===== src/rtl/counter_seq_pkg.sv =====
// Shared types and constants for the counter sequencer: FSM states, command
// opcodes and the configuration reset value.
package counter_seq_pkg;

  typedef enum logic [2:0] {
    ST_IDLE,
    ST_ARM,
    ST_RUN,
    ST_PAUSE,
    ST_FLUSH
  } state_t;

  localparam logic [1:0] OP_LOAD  = 2'd0;
  localparam logic [1:0] OP_START = 2'd1;
  localparam logic [1:0] OP_STOP  = 2'd2;
  localparam logic [1:0] OP_CLEAR = 2'd3;

  // Replicated to the counter width, so the reset limit is all ones.
  localparam logic LIMIT_RST_BIT = 1'b1;

endpackage


===== src/rtl/tick_prescaler.sv =====
// Prescale counter: issues a tick every pre+1 running cycles, holds its count
// while paused and restarts from zero otherwise.
module tick_prescaler #(
  parameter int PRE_W = 4
) (
  input  logic             clk,
  input  logic             rst,
  input  logic             run,
  input  logic             hold,
  input  logic             zero,
  input  logic [PRE_W-1:0] pre,
  output logic             tick
);

  logic [PRE_W-1:0] r_pc;

  assign tick = run && (r_pc == pre);

  // NOTE: state updates use non-blocking assignments so every register samples
  // pre-edge values, independent of block ordering.
  always_ff @(posedge clk or posedge rst) begin
    if (rst) begin
      r_pc <= '0;
    end else if (zero) begin
      r_pc <= '0;
    end else if (run) begin
      r_pc <= tick ? '0 : r_pc + 1'b1;
    end else if (!hold) begin
      r_pc <= '0;
    end
  end

endmodule


===== src/rtl/counter_seq.sv =====
// Command-driven sequencer turning an external free-running counter into a
// one-shot or periodic timer via its increment and clear strobes.
module counter_seq
  import counter_seq_pkg::*;
#(
  parameter int WIDTH = 8,
  parameter int PRE_W = 4
) (
  input  logic             clk,
  input  logic             rst,
  input  logic             cmd_valid,
  output logic             cmd_ready,
  input  logic [1:0]       cmd_op,
  input  logic [WIDTH-1:0] cmd_limit,
  input  logic [PRE_W-1:0] cmd_pre,
  input  logic             cmd_periodic,
  input  logic [WIDTH-1:0] cnt_val,
  output logic             cnt_en,
  output logic             cnt_clr,
  output logic             done,
  output logic             busy,
  output logic             err
);

  state_t           r_state;
  state_t           w_next;
  logic [WIDTH-1:0] r_limit;
  logic [PRE_W-1:0] r_pre;
  logic             r_periodic;
  logic             r_err;

  logic w_accept;
  logic w_run;
  logic w_hold;
  logic w_zero;
  logic w_tick;
  logic w_terminal;
  logic w_load_ok;
  logic w_load_bad;

  assign w_run  = (r_state == ST_RUN);
  assign w_hold = (r_state == ST_PAUSE);
  assign w_zero = (r_state == ST_IDLE) || (r_state == ST_ARM) || (r_state == ST_FLUSH);

  assign cmd_ready  = (r_state != ST_ARM) && (r_state != ST_FLUSH);
  assign w_accept   = cmd_valid && cmd_ready;
  assign w_load_ok  = w_accept && (cmd_op == OP_LOAD) && (r_state == ST_IDLE);
  assign w_load_bad = w_accept && (cmd_op == OP_LOAD) && (w_run || w_hold);

  tick_prescaler #(
    .PRE_W(PRE_W)
  ) u_prescaler (
    .clk  (clk),
    .rst  (rst),
    .run  (w_run),
    .hold (w_hold),
    .zero (w_zero),
    .pre  (r_pre),
    .tick (w_tick)
  );

  // Strobes depend only on registered state and the counter, never on cmd_*.
  assign w_terminal = w_tick && (cnt_val == r_limit);
  assign cnt_en     = w_tick && !w_terminal;
  assign done       = w_terminal;
  assign cnt_clr    = w_terminal || (r_state == ST_ARM) || (r_state == ST_FLUSH);
  assign busy       = (r_state == ST_ARM) || w_run || w_hold;
  assign err        = r_err;

  always_ff @(posedge clk or posedge rst) begin
    if (rst) begin
      r_state    <= ST_IDLE;
      r_limit    <= {WIDTH{LIMIT_RST_BIT}};
      r_pre      <= '0;
      r_periodic <= 1'b0;
      r_err      <= 1'b0;
    end else begin
      r_state <= w_next;
      r_err   <= w_load_bad;
      if (w_load_ok) begin
        r_limit    <= cmd_limit;
        r_pre      <= cmd_pre;
        r_periodic <= cmd_periodic;
      end
    end
  end

  // NOTE: w_next takes its default before the case so no path leaves it
  // unassigned, which would otherwise infer a latch.
  always_comb begin
    w_next = r_state;
    case (r_state)
      ST_IDLE: begin
        if (w_accept && (cmd_op == OP_START)) w_next = ST_ARM;
        else if (w_accept && (cmd_op == OP_CLEAR)) w_next = ST_FLUSH;
      end
      ST_ARM:   w_next = ST_RUN;
      ST_RUN: begin
        // CLEAR beats a one-shot terminal count, which beats STOP.
        if (w_accept && (cmd_op == OP_CLEAR)) w_next = ST_FLUSH;
        else if (w_terminal && !r_periodic) w_next = ST_IDLE;
        else if (w_accept && (cmd_op == OP_STOP)) w_next = ST_PAUSE;
      end
      ST_PAUSE: begin
        if (w_accept && (cmd_op == OP_CLEAR)) w_next = ST_FLUSH;
        else if (w_accept && (cmd_op == OP_START)) w_next = ST_RUN;
      end
      ST_FLUSH: w_next = ST_IDLE;
      default:  w_next = ST_IDLE;
    endcase
  end

endmodule


===== config.mk =====
export PLATFORM = asap7
export DESIGN_NAME = counter_seq
export DESIGN_NICKNAME = d
export VERILOG_FILES = /design/src/rtl/counter_seq_pkg.sv /design/src/rtl/tick_prescaler.sv /design/src/rtl/counter_seq.sv
export SDC_FILE = /design/constraint.sdc
export NUM_CORES = 1
export LEC_CHECK = 0
export ABC_CLOCK_PERIOD_IN_PS = 300
export CORE_MARGIN = 1
export CORE_UTILIZATION = 31
export CORNER = BC
export CTS_CLUSTER_SIZE = 20
export DETAILED_ROUTE_END_ITERATION = 16
export DONT_BUFFER_PORTS = 1
export PLACE_DENSITY = 0.47
export SLEW_MARGIN = 20
export SYNTH_ARGS = -nofsm -noshare
export SYNTH_HDL_FRONTEND = slang
export SYNTH_SLANG_ARGS = --single-unit

===== constraint.sdc =====
# times in ps, capacitances in fF
create_clock -name clk -period 300 [get_ports clk]
set_clock_uncertainty 20 [all_clocks]
set_input_delay 90 -clock clk [delete_from_list [all_inputs] [get_ports clk]]
set_output_delay 90 -clock clk [all_outputs]
set_load 0.5 [all_outputs]

==> results of run 1 <==
==> per-layer routing <==
metal  vias to the layer above  wire length, microns  share of wire (%)  GRT usage, %
M1                         425                     -                  -             -
M2                         607                   132                 42         9.524
M3                          46                   135                 43         7.047
M4                          14                    33                 10         2.455
M5                           0                    15                4.7         2.082
M6                           0                     0                  0             0
M7                           -                     0                  0             0
==> what timing repair did <==
item,in CTS,in global routing
setup buffers,3,1
endpoints found under the setup margin,3,3
hold endpoints to repair,0,0
==> cells by family (layout without fill, tap and decap cells) <==
logic type | Yosys count | after routing | synth area share [%]
compound gates | 24 | 24 | 15.08
xor+xnor | 17 | 17 | 14.77
buf+inv | 15 | 21 | 6.538
flops | 21 | 21 | 42.00
other cells | 1 | 21 | 0.2308
simple gates | 44 | 44 | 21.38
==> synthesized netlist by cell type <==
cell         number
AND2x2            7
AND3x1            3
AND4x1            1
AND4x2            1
AND5x1            1
AO211x2           1
AO21x1            1
AOI211x1          3
AOI21x1           1
BUFx12f           1
BUFx3             2
BUFx4f            1
BUFx6f            2
DFFASRHQNx1      21
INVx1             9
NAND2x1          18
NAND3x1           1
NOR2x1            3
OA211x2           2
OA21x2           14
OAI21x1           2
OR2x2             4
OR3x1             2
OR4x1             2
OR5x1             1
TIEHIx1           1
XNOR2x1           4
XNOR2x2          11
XOR2x1            1
XOR2x2            1
==> sequential cells by signal, summed over array words and instances (netlist names) <==
signal	count
r_periodic	1
r_pre	4
u_prescaler.r_pc	4
r_limit	8
r_state	3
err	1
==> tightest hold or removal path, delay by kind of cell, from the launching register on <==
kind | cells | cell delay [ps]
compound gates | 1 | 12
flops | 1 | 46
simple gates | 1 | 7
==> worst min-delay path by stage <==
stage | slack [ps] | to | cells past startpoint
after floorplan | 28 | r_pre[0]$_DFFE_PP0P_ | 2
after global placement | 30 | r_periodic$_DFFE_PP0P_ | 2
after detailed placement | 30 | r_periodic$_DFFE_PP0P_ | 2
after CTS | 31 | r_periodic$_DFFE_PP0P_ | 2
after global routing | 33 | r_limit[7]$_DFFE_PP1P_ | 1
final | 31 | r_periodic$_DFFE_PP0P_ | 2
==> cells in the final DEF (no fill, tap or decap) <==
cell | netlist | final
XNOR2x1 | 4 | 4
AOI211x1 | 3 | 3
OR3x1 | 2 | 2
XOR2x1 | 1 | 1
AO211x2 | 1 | 1
NOR2x1 | 3 | 3
OR4x1 | 2 | 2
AND3x1 | 3 | 3
XOR2x2 | 1 | 1
OR2x2 | 4 | 4
BUFx2 | 0 | 4
TIEHIx1 | 1 | 21
NAND2x1 | 18 | 18
AND4x2 | 1 | 1
AND2x2 | 7 | 7
OA211x2 | 2 | 2
OR5x1 | 1 | 1
OAI21x1 | 2 | 2
INVx1 | 9 | 9
AND5x1 | 1 | 1
AND4x1 | 1 | 1
AO21x1 | 1 | 1
OA21x2 | 14 | 14
NAND3x1 | 1 | 1
DFFASRHQNx1 | 21 | 21
BUFx3 | 2 | 8
AOI21x1 | 1 | 1
XNOR2x2 | 11 | 11
==> through the flow <==
step	setup slack, ps	hold WS (ps)	total power [W]	cells
finish	-10.92	30.53	0.0005378	204
CTS	-12.25	31.20	0.0005383	203
detailed placement	-7.526	30.07	0.0004774	196
global route	-17.84	32.68	0.0005585	204
global placement	-7.079	29.79	0.0004756	196
floorplan	2.116	27.84	0.0004682	142
==> power groups by stage <==
stage,clock (W),combinational (W),sequential (W)
2_1_floorplan,0,0.000265,0.000203
3_3_place_gp,0,0.000259,0.000217
3_5_place_dp,0,0.000260,0.000217
4_1_cts,0.0000519,0.000274,0.000213
5_1_grt,0.0000546,0.000288,0.000216
6_report,0.0000500,0.000276,0.000212
==> area by class of cell <==
type                       instances  share of cell area (%)
multi-input combinational         85                   44.94
sequential                        21                   36.84
tap                               56                   7.557
tie                               21                   4.251
timing repair buffer               8                   3.239
inverter                           9                   1.822
clock buffer                       4                   1.350
==> qor.txt, run 1 <==
outcome = finished with violations
failing checks = negative setup slack
static leakage = 10.75 nW
Max VDD drop = 2.766 mV
clk buf depth = 2
critical-path cell list = XNOR2x1 > OR4x1 > OR5x1 > NOR2x1 > BUFx3
biggest area consumer among synthesized cells = DFFASRHQNx1
total gr overflow = 0
setup tns final = -22.59 ps
vias in the first global route = 1120
CP startpoint = r_limit[3]$_DFFE_PP1P_
Syn Area/Cell = 0.1554 sq um
crit-path max cell delay = 51 ps
total inserted antenna cells = 0
final WL = 317 microns
I/O Pins = 32
CP endpoint = done
nets = 175
Pwr per Cell Area = 24890 nW/um^2
final hold vios = 0
Yosys top cell area share = 42.00%
Die Area = 96.41 sq um
Critical Path Stages = 5
setup ws final = -10.92 ps
share of power burned in registers = 39.4%
die height = 9.819 microns
Yosys reg bits = 21
largest delay contributor family on the critical path = simple AND/OR/NAND/NOR gates
fin util = 36.76%
HPWL after DPL = 245.8 microns
Clock Latency Late Sink = 34 ps
WL per Instance = 1.554 microns
Max Slew Vio Count = 0
CP max stage cell = DFFASRHQNx1
crit path kind = reg -> out
fmax = 3216 MHz
sequential fraction of the synthesis area = 42.00%
fin crit period = 310.9 ps
Clock power frac = 9.3%
Inserted Clock Buffers = 3
yosys warns = 1
CTS sink cnt = 21
P&R area growth vs syn = 14.00%
final instance area = 21.61 sq um
number of I/O port buffers = 0
CTS root buffer = BUFx2
Cell variety after synth = 30
post-cts hold buffer count = 0
placed cell areas = 20.97 sq um
vias = 1092
Reg area = 7.961 sq um
Mapped Cells = 122
share of cells above drive strength 1 = 35.81%
Rel. slew slack = 67.02%
row cnt = 28
combinational share of power = 51.3%
Tot GR Track Use = 4.248%
Initial Utilization = 32.24%
via-per-instance ratio = 5.353
post-route ant nets = 0
Buf+Inv Stages, Crit Path = 1
drt pass-1 iters = 2
NetSw = 0.0001821 W
first-pass GRT wire length = 518 microns
max_cap viols = 0
reg2reg path depth = 5
Critical Path RT = 190 ps
reg2reg setup slack = 49 ps
pin count of the biggest net entering global routing = 27
CTS tree = done
sw frac = 33.86%
RSZ-0062 raised after global routing = yes
Cell Area, Synth = 18.95 sq um
CTS clk-pin slew, worst paths = 26 ps
hold path startpoint = r_periodic$_DFFE_PP0P_
FF-to-FF End = r_pre[2]$_DFFE_PP0P_
Fill cells = 298
Setup crit start kind = flip-flop
post-cts gate resize count = 0
multi-input logic area = 9.710 sq um
Synth area leaders = DFFASRHQNx1 (42%), XNOR2x2 (9.3%), NAND2x1 (8.3%)
Tightest Hold Check Type = reg -> reg
WP data arrival = 201 ps
top fanout value on the critical path = 5
CP Capture Type = output port
Tcrit/Tclk final = 103.6%
RePlAce Congestion = 0.5037
H-tree depth = 1
RR Startpoint = r_state[0]$_DFFE_PP0P_
Die W = 9.819 microns
Slew @ Worst Pin = 105.5 ps
DRC viols = 0
P_int = 0.0003556 W
core area = 58.79 sq um
DR iter-0 viols = 10
Setup Viol. Count Final = 3
(Power assumes the default switching activity.)
==> inputs of run 2 (changes only) <==
- CELL_PAD_IN_SITES_DETAIL_PLACEMENT: default -> 1
- CELL_PAD_IN_SITES_GLOBAL_PLACEMENT: default -> 2
- PLACE_DENSITY: 0.47 -> 0.63
==> qor.txt, run 2 (same netlist as run 1, synthesis figures left out) <==
outcome = finished with violations (unchanged)
failing checks = negative setup slack (unchanged)
WL M2 = 135 microns (was 132 microns)
I/O Pins = 32 (unchanged)
M3 wire length = 163 microns (was 135 microns)
pin count of the biggest net entering global routing = 27 (unchanged)
DRC viols = 0 (unchanged)
Largest register FFs = 8 (unchanged)
CP Capture Type = output port (unchanged)
drt pass-1 iters = 2 (unchanged)
total power = 0.0005388 W (was 0.0005378 W)
Die Area = 96.41 sq um (unchanged)
Tot GR Track Use = 4.506% (was 4.248%)
WL per Instance = 1.704 microns (was 1.554 microns)
final instance area = 21.55 sq um (was 21.61 sq um)
WP data arrival = 200 ps (was 201 ps)
post-cts hold buffer count = 0 (unchanged)
M4 wire len = 18 microns (was 33 microns)
total inserted antenna cells = 0 (unchanged)
H-tree depth = 1 (unchanged)
core area = 58.79 sq um (unchanged)
max_cap viols = 0 (unchanged)
static leakage = 10.83 nW (was 10.75 nW)
fin crit period = 309.6 ps (was 310.9 ps)
M2 Use GR = 9.223% (was 9.524%)
post-route ant nets = 0 (unchanged)
dpl cells = 196 (unchanged)
top fanout value on the critical path = 5 (unchanged)
Clock Latency Late Sink = 36 ps (was 34 ps)
nets = 174 (was 175)
Tightest Hold Check Type = reg -> reg (unchanged)
clk buf depth = 2 (unchanged)
final hold vios = 0 (unchanged)
CTS tree = done (unchanged)
share of cells above drive strength 1 = 36.05% (was 35.81%)
RSZ-0062 raised after global routing = yes (unchanged)
P&R area growth vs syn = 13.69% (was 14.00%)
gr busiest metal = M2 (unchanged)
fmax = 3230 MHz (was 3216 MHz)
final WL = 346 microns (was 317 microns)
Pwr per Cell Area = 25000 nW/um^2 (was 24890 nW/um^2)
hold path startpoint = r_periodic$_DFFE_PP0P_ (unchanged)
RR Startpoint = r_state[2]$_DFFE_PP0P_ (was r_state[0]$_DFFE_PP0P_)
reg2reg path depth = 5 (unchanged)
Largest regs = r_limit x8, r_pre x4, u_prescaler.r_pc x4 (unchanged)
hold path depth = 2 (unchanged)
CTS clk-pin slew, worst paths = 29 ps (was 26 ps)
total gr overflow = 0 (unchanged)
Critical Path RT = 190 ps (about the same)
Initial Utilization = 32.24% (unchanged)
Die W = 9.819 microns (unchanged)
via-per-instance ratio = 5.542 (was 5.353)
most frequent cells in the layout = DFFASRHQNx1 (21), TIEHIx1 (21), NAND2x1 (18) (unchanged)
Tcrit/Tclk final = 103.2% (was 103.6%)
Non-Filler Instances = 203 (was 204)
RePlAce Congestion = 0.5264 (was 0.5037)
sw frac = 34.93% (was 33.86%)
die height = 9.819 microns (unchanged)
reg2reg setup slack = 68 ps (was 49 ps)
vias = 1125 (was 1092)
Setup Viol. Count Final = 2 (was 3)
Max VDD drop = 3.075 mV (was 2.766 mV)
GRT M3 Usage = 8.616% (was 7.047%)
crit path kind = reg -> out (unchanged)
CTS sink cnt = 21 (unchanged)
WHS Endpoint = r_periodic$_DFFE_PP0P_ (unchanged)
P_int = 0.0003506 W (was 0.0003556 W)
M4 GRT Util = 1.665% (was 2.455%)
first-pass GRT wire length = 548 microns (was 518 microns)
Biggest register = r_limit (unchanged)
Slew @ Worst Pin = 105.9 ps (was 105.5 ps)
placed cell areas = 20.97 sq um (unchanged)
Inserted Clock Buffers = 3 (unchanged)
number of I/O port buffers = 0 (unchanged)
vias in the first global route = 1115 (was 1120)
Setup crit start kind = flip-flop (unchanged)
HPWL after DPL = 268.5 microns (was 245.8 microns)
CTS root buffer = BUFx2 (unchanged)
Clock power frac = 9.8% (was 9.3%)
row cnt = 28 (unchanged)
Rel. slew slack = 66.89% (was 67.02%)
FF-to-FF End = r_pre[2]$_DFFE_PP0P_ (unchanged)
Max Slew Vio Count = 0 (unchanged)
NetSw = 0.0001882 W (was 0.0001821 W)
combinational share of power = 51.8% (was 51.3%)
DR iter-0 viols = 16 (was 10)
share of power burned in registers = 38.4% (was 39.4%)
setup ws final = -9.610 ps (was -10.92 ps)
run 2: power groups by stage:
stage	sequential [W]	clock (W)	combinational, W
6_report	0.000207	0.0000530	0.000279
5_1_grt	0.000210	0.0000569	0.000292
4_1_cts	0.000208	0.0000548	0.000276
3_5_place_dp	0.000212	0	0.000271
3_3_place_gp	0.000212	0	0.000269
2_1_floorplan	0.000203	0	0.000265
run 2: through the flow:
stage          hold slack (ps)  setup TNS, ps  setup WS [ps]  util (%)
3_3_place_gp             29.92         -6.943         -6.943     35.66
4_1_cts                  31.29         -25.74         -15.80     36.33
6_report                 31.03         -10.86         -9.610     36.66
5_1_grt                  31.13         -28.84         -17.14     36.66
2_1_floorplan            27.84              0          2.116         -
3_5_place_dp             29.80         -10.17         -9.146     35.66
run 2: how the worst max path moves through the flow:
| stage | cells after the start | start | slack [ps] | to |
|---|---|---|---|---|
| after floorplan | 5 | cnt_val[3] | 2 | cnt_clr |
| after global routing | 5 | r_limit[2]$_DFFE_PP1P_ | -17 | cnt_clr |
| after CTS | 5 | r_limit[2]$_DFFE_PP1P_ | -16 | cnt_clr |
| final | 5 | r_limit[2]$_DFFE_PP1P_ | -10 | cnt_clr |
| after global placement | 5 | cnt_val[3] | -7 | cnt_clr |
| after detailed placement | 5 | cnt_val[3] | -9 | cnt_clr |
run 2: area by class of cell:
class / count / area [sq um]
Inverter: 9 / 0.3937
Tap cell: 56 / 1.633
Timing Repair Buffer: 7 / 0.6124
Fill cell: 342 / 37.24
Sequential cell: 21 / 7.961
Multi-Input combinational cell: 85 / 9.725
Clock buffer: 3 / 0.2187
Clock inverter: 1 / 0.08748
Tie cell: 21 / 0.9185
run 2: routing by layer:
| metal | share of wire [%] | vias to the layer above |
|---|---|---|
| M6 | 0 | 0 |
| M5 | 8.1 | 0 |
| M2 | 39 | 637 |
| M3 | 47 | 43 |
| M4 | 5.2 | 25 |
| M1 | - | 420 |
| M7 | 0 | - |
run 2: critical path: stages (launching register included):
cell and delay, ps:
DFFASRHQNx1 53, XNOR2x1 18, OR4x1 27, OR5x2 40
NOR2x1 12, AO21x1 13
run 2: what timing repair did:
action | 4_1_cts | 5_1_grt
setup buffers | 1 | 2
endpoints found under the setup margin | 3 | 3
pin swaps | 0 | 0
resized for setup | 0 | 1
==> inputs of run 3 (changes only) <==
- ABC_AREA: default -> 1
- CORE_ASPECT_RATIO: default -> 1.2
- PLACE_DENSITY: 0.63 -> 0.65
- SLEW_MARGIN: 20 -> default
==> qor.txt, run 3 <==
post-route ant nets = 0 (unchanged)
post-cts gate resize count = 0 (unchanged)
WP data arrival = 179 ps (was 200 ps)
nets = 205 (was 174)
total gr overflow = 0 (unchanged)
reg2reg setup slack = 67 ps (was 68 ps)
main flop type after synthesis = DFFASRHQNx1 (unchanged)
CTS clk-pin slew, worst paths = 26 ps (was 29 ps)
Setup crit start kind = flip-flop (unchanged)
yosys warns = 1 (unchanged)
Tot GR Track Use = 4.513% (was 4.506%)
vias = 1287 (was 1125)
Syn Area/Cell = 0.1377 sq um (was 0.1554 sq um)
setup tns final = 0 ps (was -10.86 ps)
H-tree depth = 1 (unchanged)
Max Slew Vio Count = 0 (unchanged)
first-pass GRT wire length = 606 microns (was 548 microns)
CP endpoint = cnt_clr (unchanged)
static leakage = 12.42 nW (was 10.83 nW)
reg2reg path depth = 5 (unchanged)
Fill cells = 396 (was 342)
fin crit period = 289.5 ps (was 309.6 ps)
gr busiest metal = M2 (unchanged)
Pwr per Cell Area = 23240 nW/um^2 (was 25000 nW/um^2)
CP startpoint = u_prescaler.r_pc[0]$_DFFE_PP0P_ (was r_limit[2]$_DFFE_PP1P_)
drt pass-1 iters = 2 (unchanged)
RR Startpoint = r_state[0]$_DFFE_PP0P_ (was r_state[2]$_DFFE_PP0P_)
max_cap viols = 0 (unchanged)
Tightest Hold Check Type = reg -> reg (unchanged)
Yosys reg bits = 21 (unchanged)
Largest register FFs = 8 (unchanged)
FF-to-FF End = r_limit[1]$_DFFE_PP1P_ (was r_pre[2]$_DFFE_PP0P_)
Largest regs = r_limit x8, r_pre x4, u_prescaler.r_pc x4 (unchanged)
biggest area consumer among synthesized cells = DFFASRHQNx1 (unchanged)
Inserted Clock Buffers = 3 (unchanged)
pin count of the biggest net entering global routing = 26 (was 27)
Rel. slew slack = 67.05% (was 66.89%)
total inserted antenna cells = 0 (unchanged)
CTS root buffer = BUFx2 (unchanged)
WL per Instance = 1.484 microns (was 1.704 microns)
M4 GRT Util = 2.611% (was 1.665%)
Die Area = 105.6 sq um (was 96.41 sq um)
Slew @ Worst Pin = 105.5 ps (was 105.9 ps)
RePlAce Congestion = 0.5169 (was 0.5264)
Die W = 9.549 microns (was 9.819 microns)
Synth area leaders = DFFASRHQNx1 (38%), NAND2x1 (12%), XOR2x2 (9.8%) (was DFFASRHQNx1 (42%), XNOR2x2 (9.3%), NAND2x1 (8.3%))
RSZ-0062 raised after global routing = no (was yes)
fmax = 3454 MHz (was 3230 MHz)
Initial Utilization = 31.70% (was 32.24%)
FFs w/ async S/R, synth = 100.0% (unchanged)
final hold vios = 0 (unchanged)
multi-input logic area = 12.12 sq um (was 9.725 sq um)
I/O Pins = 32 (unchanged)
top cells by count, synth = NAND2x1 (30), DFFASRHQNx1 (21), INVx1 (18) (was DFFASRHQNx1 (21), NAND2x1 (18), OA21x2 (14))
most frequent cell after synthesis = NAND2x1 (was DFFASRHQNx1)
Cell variety after synth = 21 (was 30)
most common cell after layout, fill and taps aside = NAND2x1
die height = 11.06 microns (was 9.819 microns)
GRT M3 Usage = 8.770% (was 8.616%)
share of cells above drive strength 1 = 27.53% (was 36.05%)
fin util = 36.23% (was 36.66%)
core area = 66.88 sq um (was 58.79 sq um)
most frequent cells in the layout = NAND2x1 (30), DFFASRHQNx1 (21), TIEHIx1 (21) (was DFFASRHQNx1 (21), TIEHIx1 (21), NAND2x1 (18))
vias in the first global route = 1325 (was 1115)
clk buf depth = 2 (unchanged)
Yosys top cell area share = 37.55% (was 42.00%)
final WL = 362 microns (was 346 microns)
Biggest register = r_limit (unchanged)
Critical Path RT = 190 ps (about the same)
Clock Latency Late Sink = 35 ps (was 36 ps)
DRC viols = 0 (unchanged)
Reg area = 7.961 sq um (unchanged)
via-per-instance ratio = 5.275 (was 5.542)
outcome = finished, final reports clean (was finished with violations)
Cell Area, Synth = 21.20 sq um (was 18.95 sq um)
sequential fraction of the synthesis area = 37.55% (was 42.00%)
row cnt = 33 (was 28)
top fanout value on the critical path = 3 (was 5)
Tcrit/Tclk final = 96.50% (was 103.2%)
Mapped Cells = 154 (was 122)
HPWL after DPL = 298.6 microns (was 268.5 microns)
CP Capture Type = output port (unchanged)
number of I/O port buffers = 0 (unchanged)
DR iter-0 viols = 14 (was 16)
CTS tree = done (unchanged)
Max VDD drop = 3.067 mV (was 3.075 mV)
M2 Use GR = 9.052% (was 9.223%)
crit path kind = reg -> out (unchanged)
CTS sink cnt = 21 (unchanged)
Setup Viol. Count Final = 0 (was 2)
P&R area growth vs syn = 14.31% (was 13.69%)
run 3: cell count changes in the layout (fill, tap and decap cells not counted), sizes merged, moves of 5 or more:
| cell | change |
|---|---|
| INV | +9 |
| AND3 | +5 |
| NAND2 | +14 |
| NOR2 | +14 |
| XNOR2 | -6 |
| XOR2 | +11 |
run 3: worst min-delay path by stage:
stage	start	endpoint	cells past startpoint
floorplan	u_prescaler.r_pc[0]$_DFFE_PP0P_	u_prescaler.r_pc[0]$_DFFE_PP0P_	1
global placement	u_prescaler.r_pc[0]$_DFFE_PP0P_	u_prescaler.r_pc[0]$_DFFE_PP0P_	1
detailed placement	u_prescaler.r_pc[0]$_DFFE_PP0P_	u_prescaler.r_pc[0]$_DFFE_PP0P_	1
CTS	u_prescaler.r_pc[0]$_DFFE_PP0P_	u_prescaler.r_pc[0]$_DFFE_PP0P_	1
global route	u_prescaler.r_pc[0]$_DFFE_PP0P_	u_prescaler.r_pc[0]$_DFFE_PP0P_	1
finish	u_prescaler.r_pc[0]$_DFFE_PP0P_	u_prescaler.r_pc[0]$_DFFE_PP0P_	1
run 3: logic make-up after synthesis:
group,share of synthesized area (%)
other cells,0.2063
simple gates,27.85
xor+xnor,16.64
flops,37.55
compound gates,12.65
buf+inv,5.089
run 3: layer usage:
| metal | wire (microns) | share of wire [%] |
|---|---|---|
| M4 | 43 | 12 |
| M5 | 15 | 4.1 |
| M7 | 0 | 0 |
| M6 | 0 | 0 |
| M3 | 167 | 46 |
| M2 | 136 | 38 |
run 3: what timing repair did:
action                                  CTS  global route
endpoints found under the setup margin    1             0
setup buffers                             1             0
hold buffers                              0             0
hold endpoints to repair                  0             0
run 3: worst max-delay path, stage by stage, from the launching register on:
cell	delay (ps)
DFFASRHQNx1	55
XOR2x2	29
NOR2x1	12
NAND2x1	15
NOR2x1	10
NAND2x1	15
NAND2x1	8
run 3: area by class of cell:
class / instances / area share, %
clock buffers: 4 / 1.203
inverters: 19 / 3.490
multi-input cells: 111 / 50.00
flip-flops and latches: 21 / 32.85
well taps: 66 / 7.942
tie cells: 21 / 3.791
repair buffers: 2 / 0.7220
run 3: through the flow:
stage	instances	power [W]	worst slack, ps	instance area [sq um]	hold WS (ps)
3_5_place_dp	239	0.0005157	23.50	23.85	26.37
2_1_floorplan	174	0.0004943	29.70	22.07	23.44
4_1_cts	244	0.0005694	8.150	24.23	26.28
3_3_place_gp	239	0.0005124	23.97	23.85	24.91
5_1_grt	244	0.0005867	2.927	24.23	27.30
6_report	244	0.0005631	10.51	24.23	26.19
run 3: where the power goes:
| group | total (W) | leakage (nW) | switching (W) | internal (W) |
|---|---|---|---|---|
| clock | 0.0000498 | 0.174 | 0.0000319 | 0.0000179 |
| sequential | 0.000200 | 2.44 | 0.0000453 | 0.000155 |
| combinational | 0.000313 | 9.81 | 0.000139 | 0.000174 |
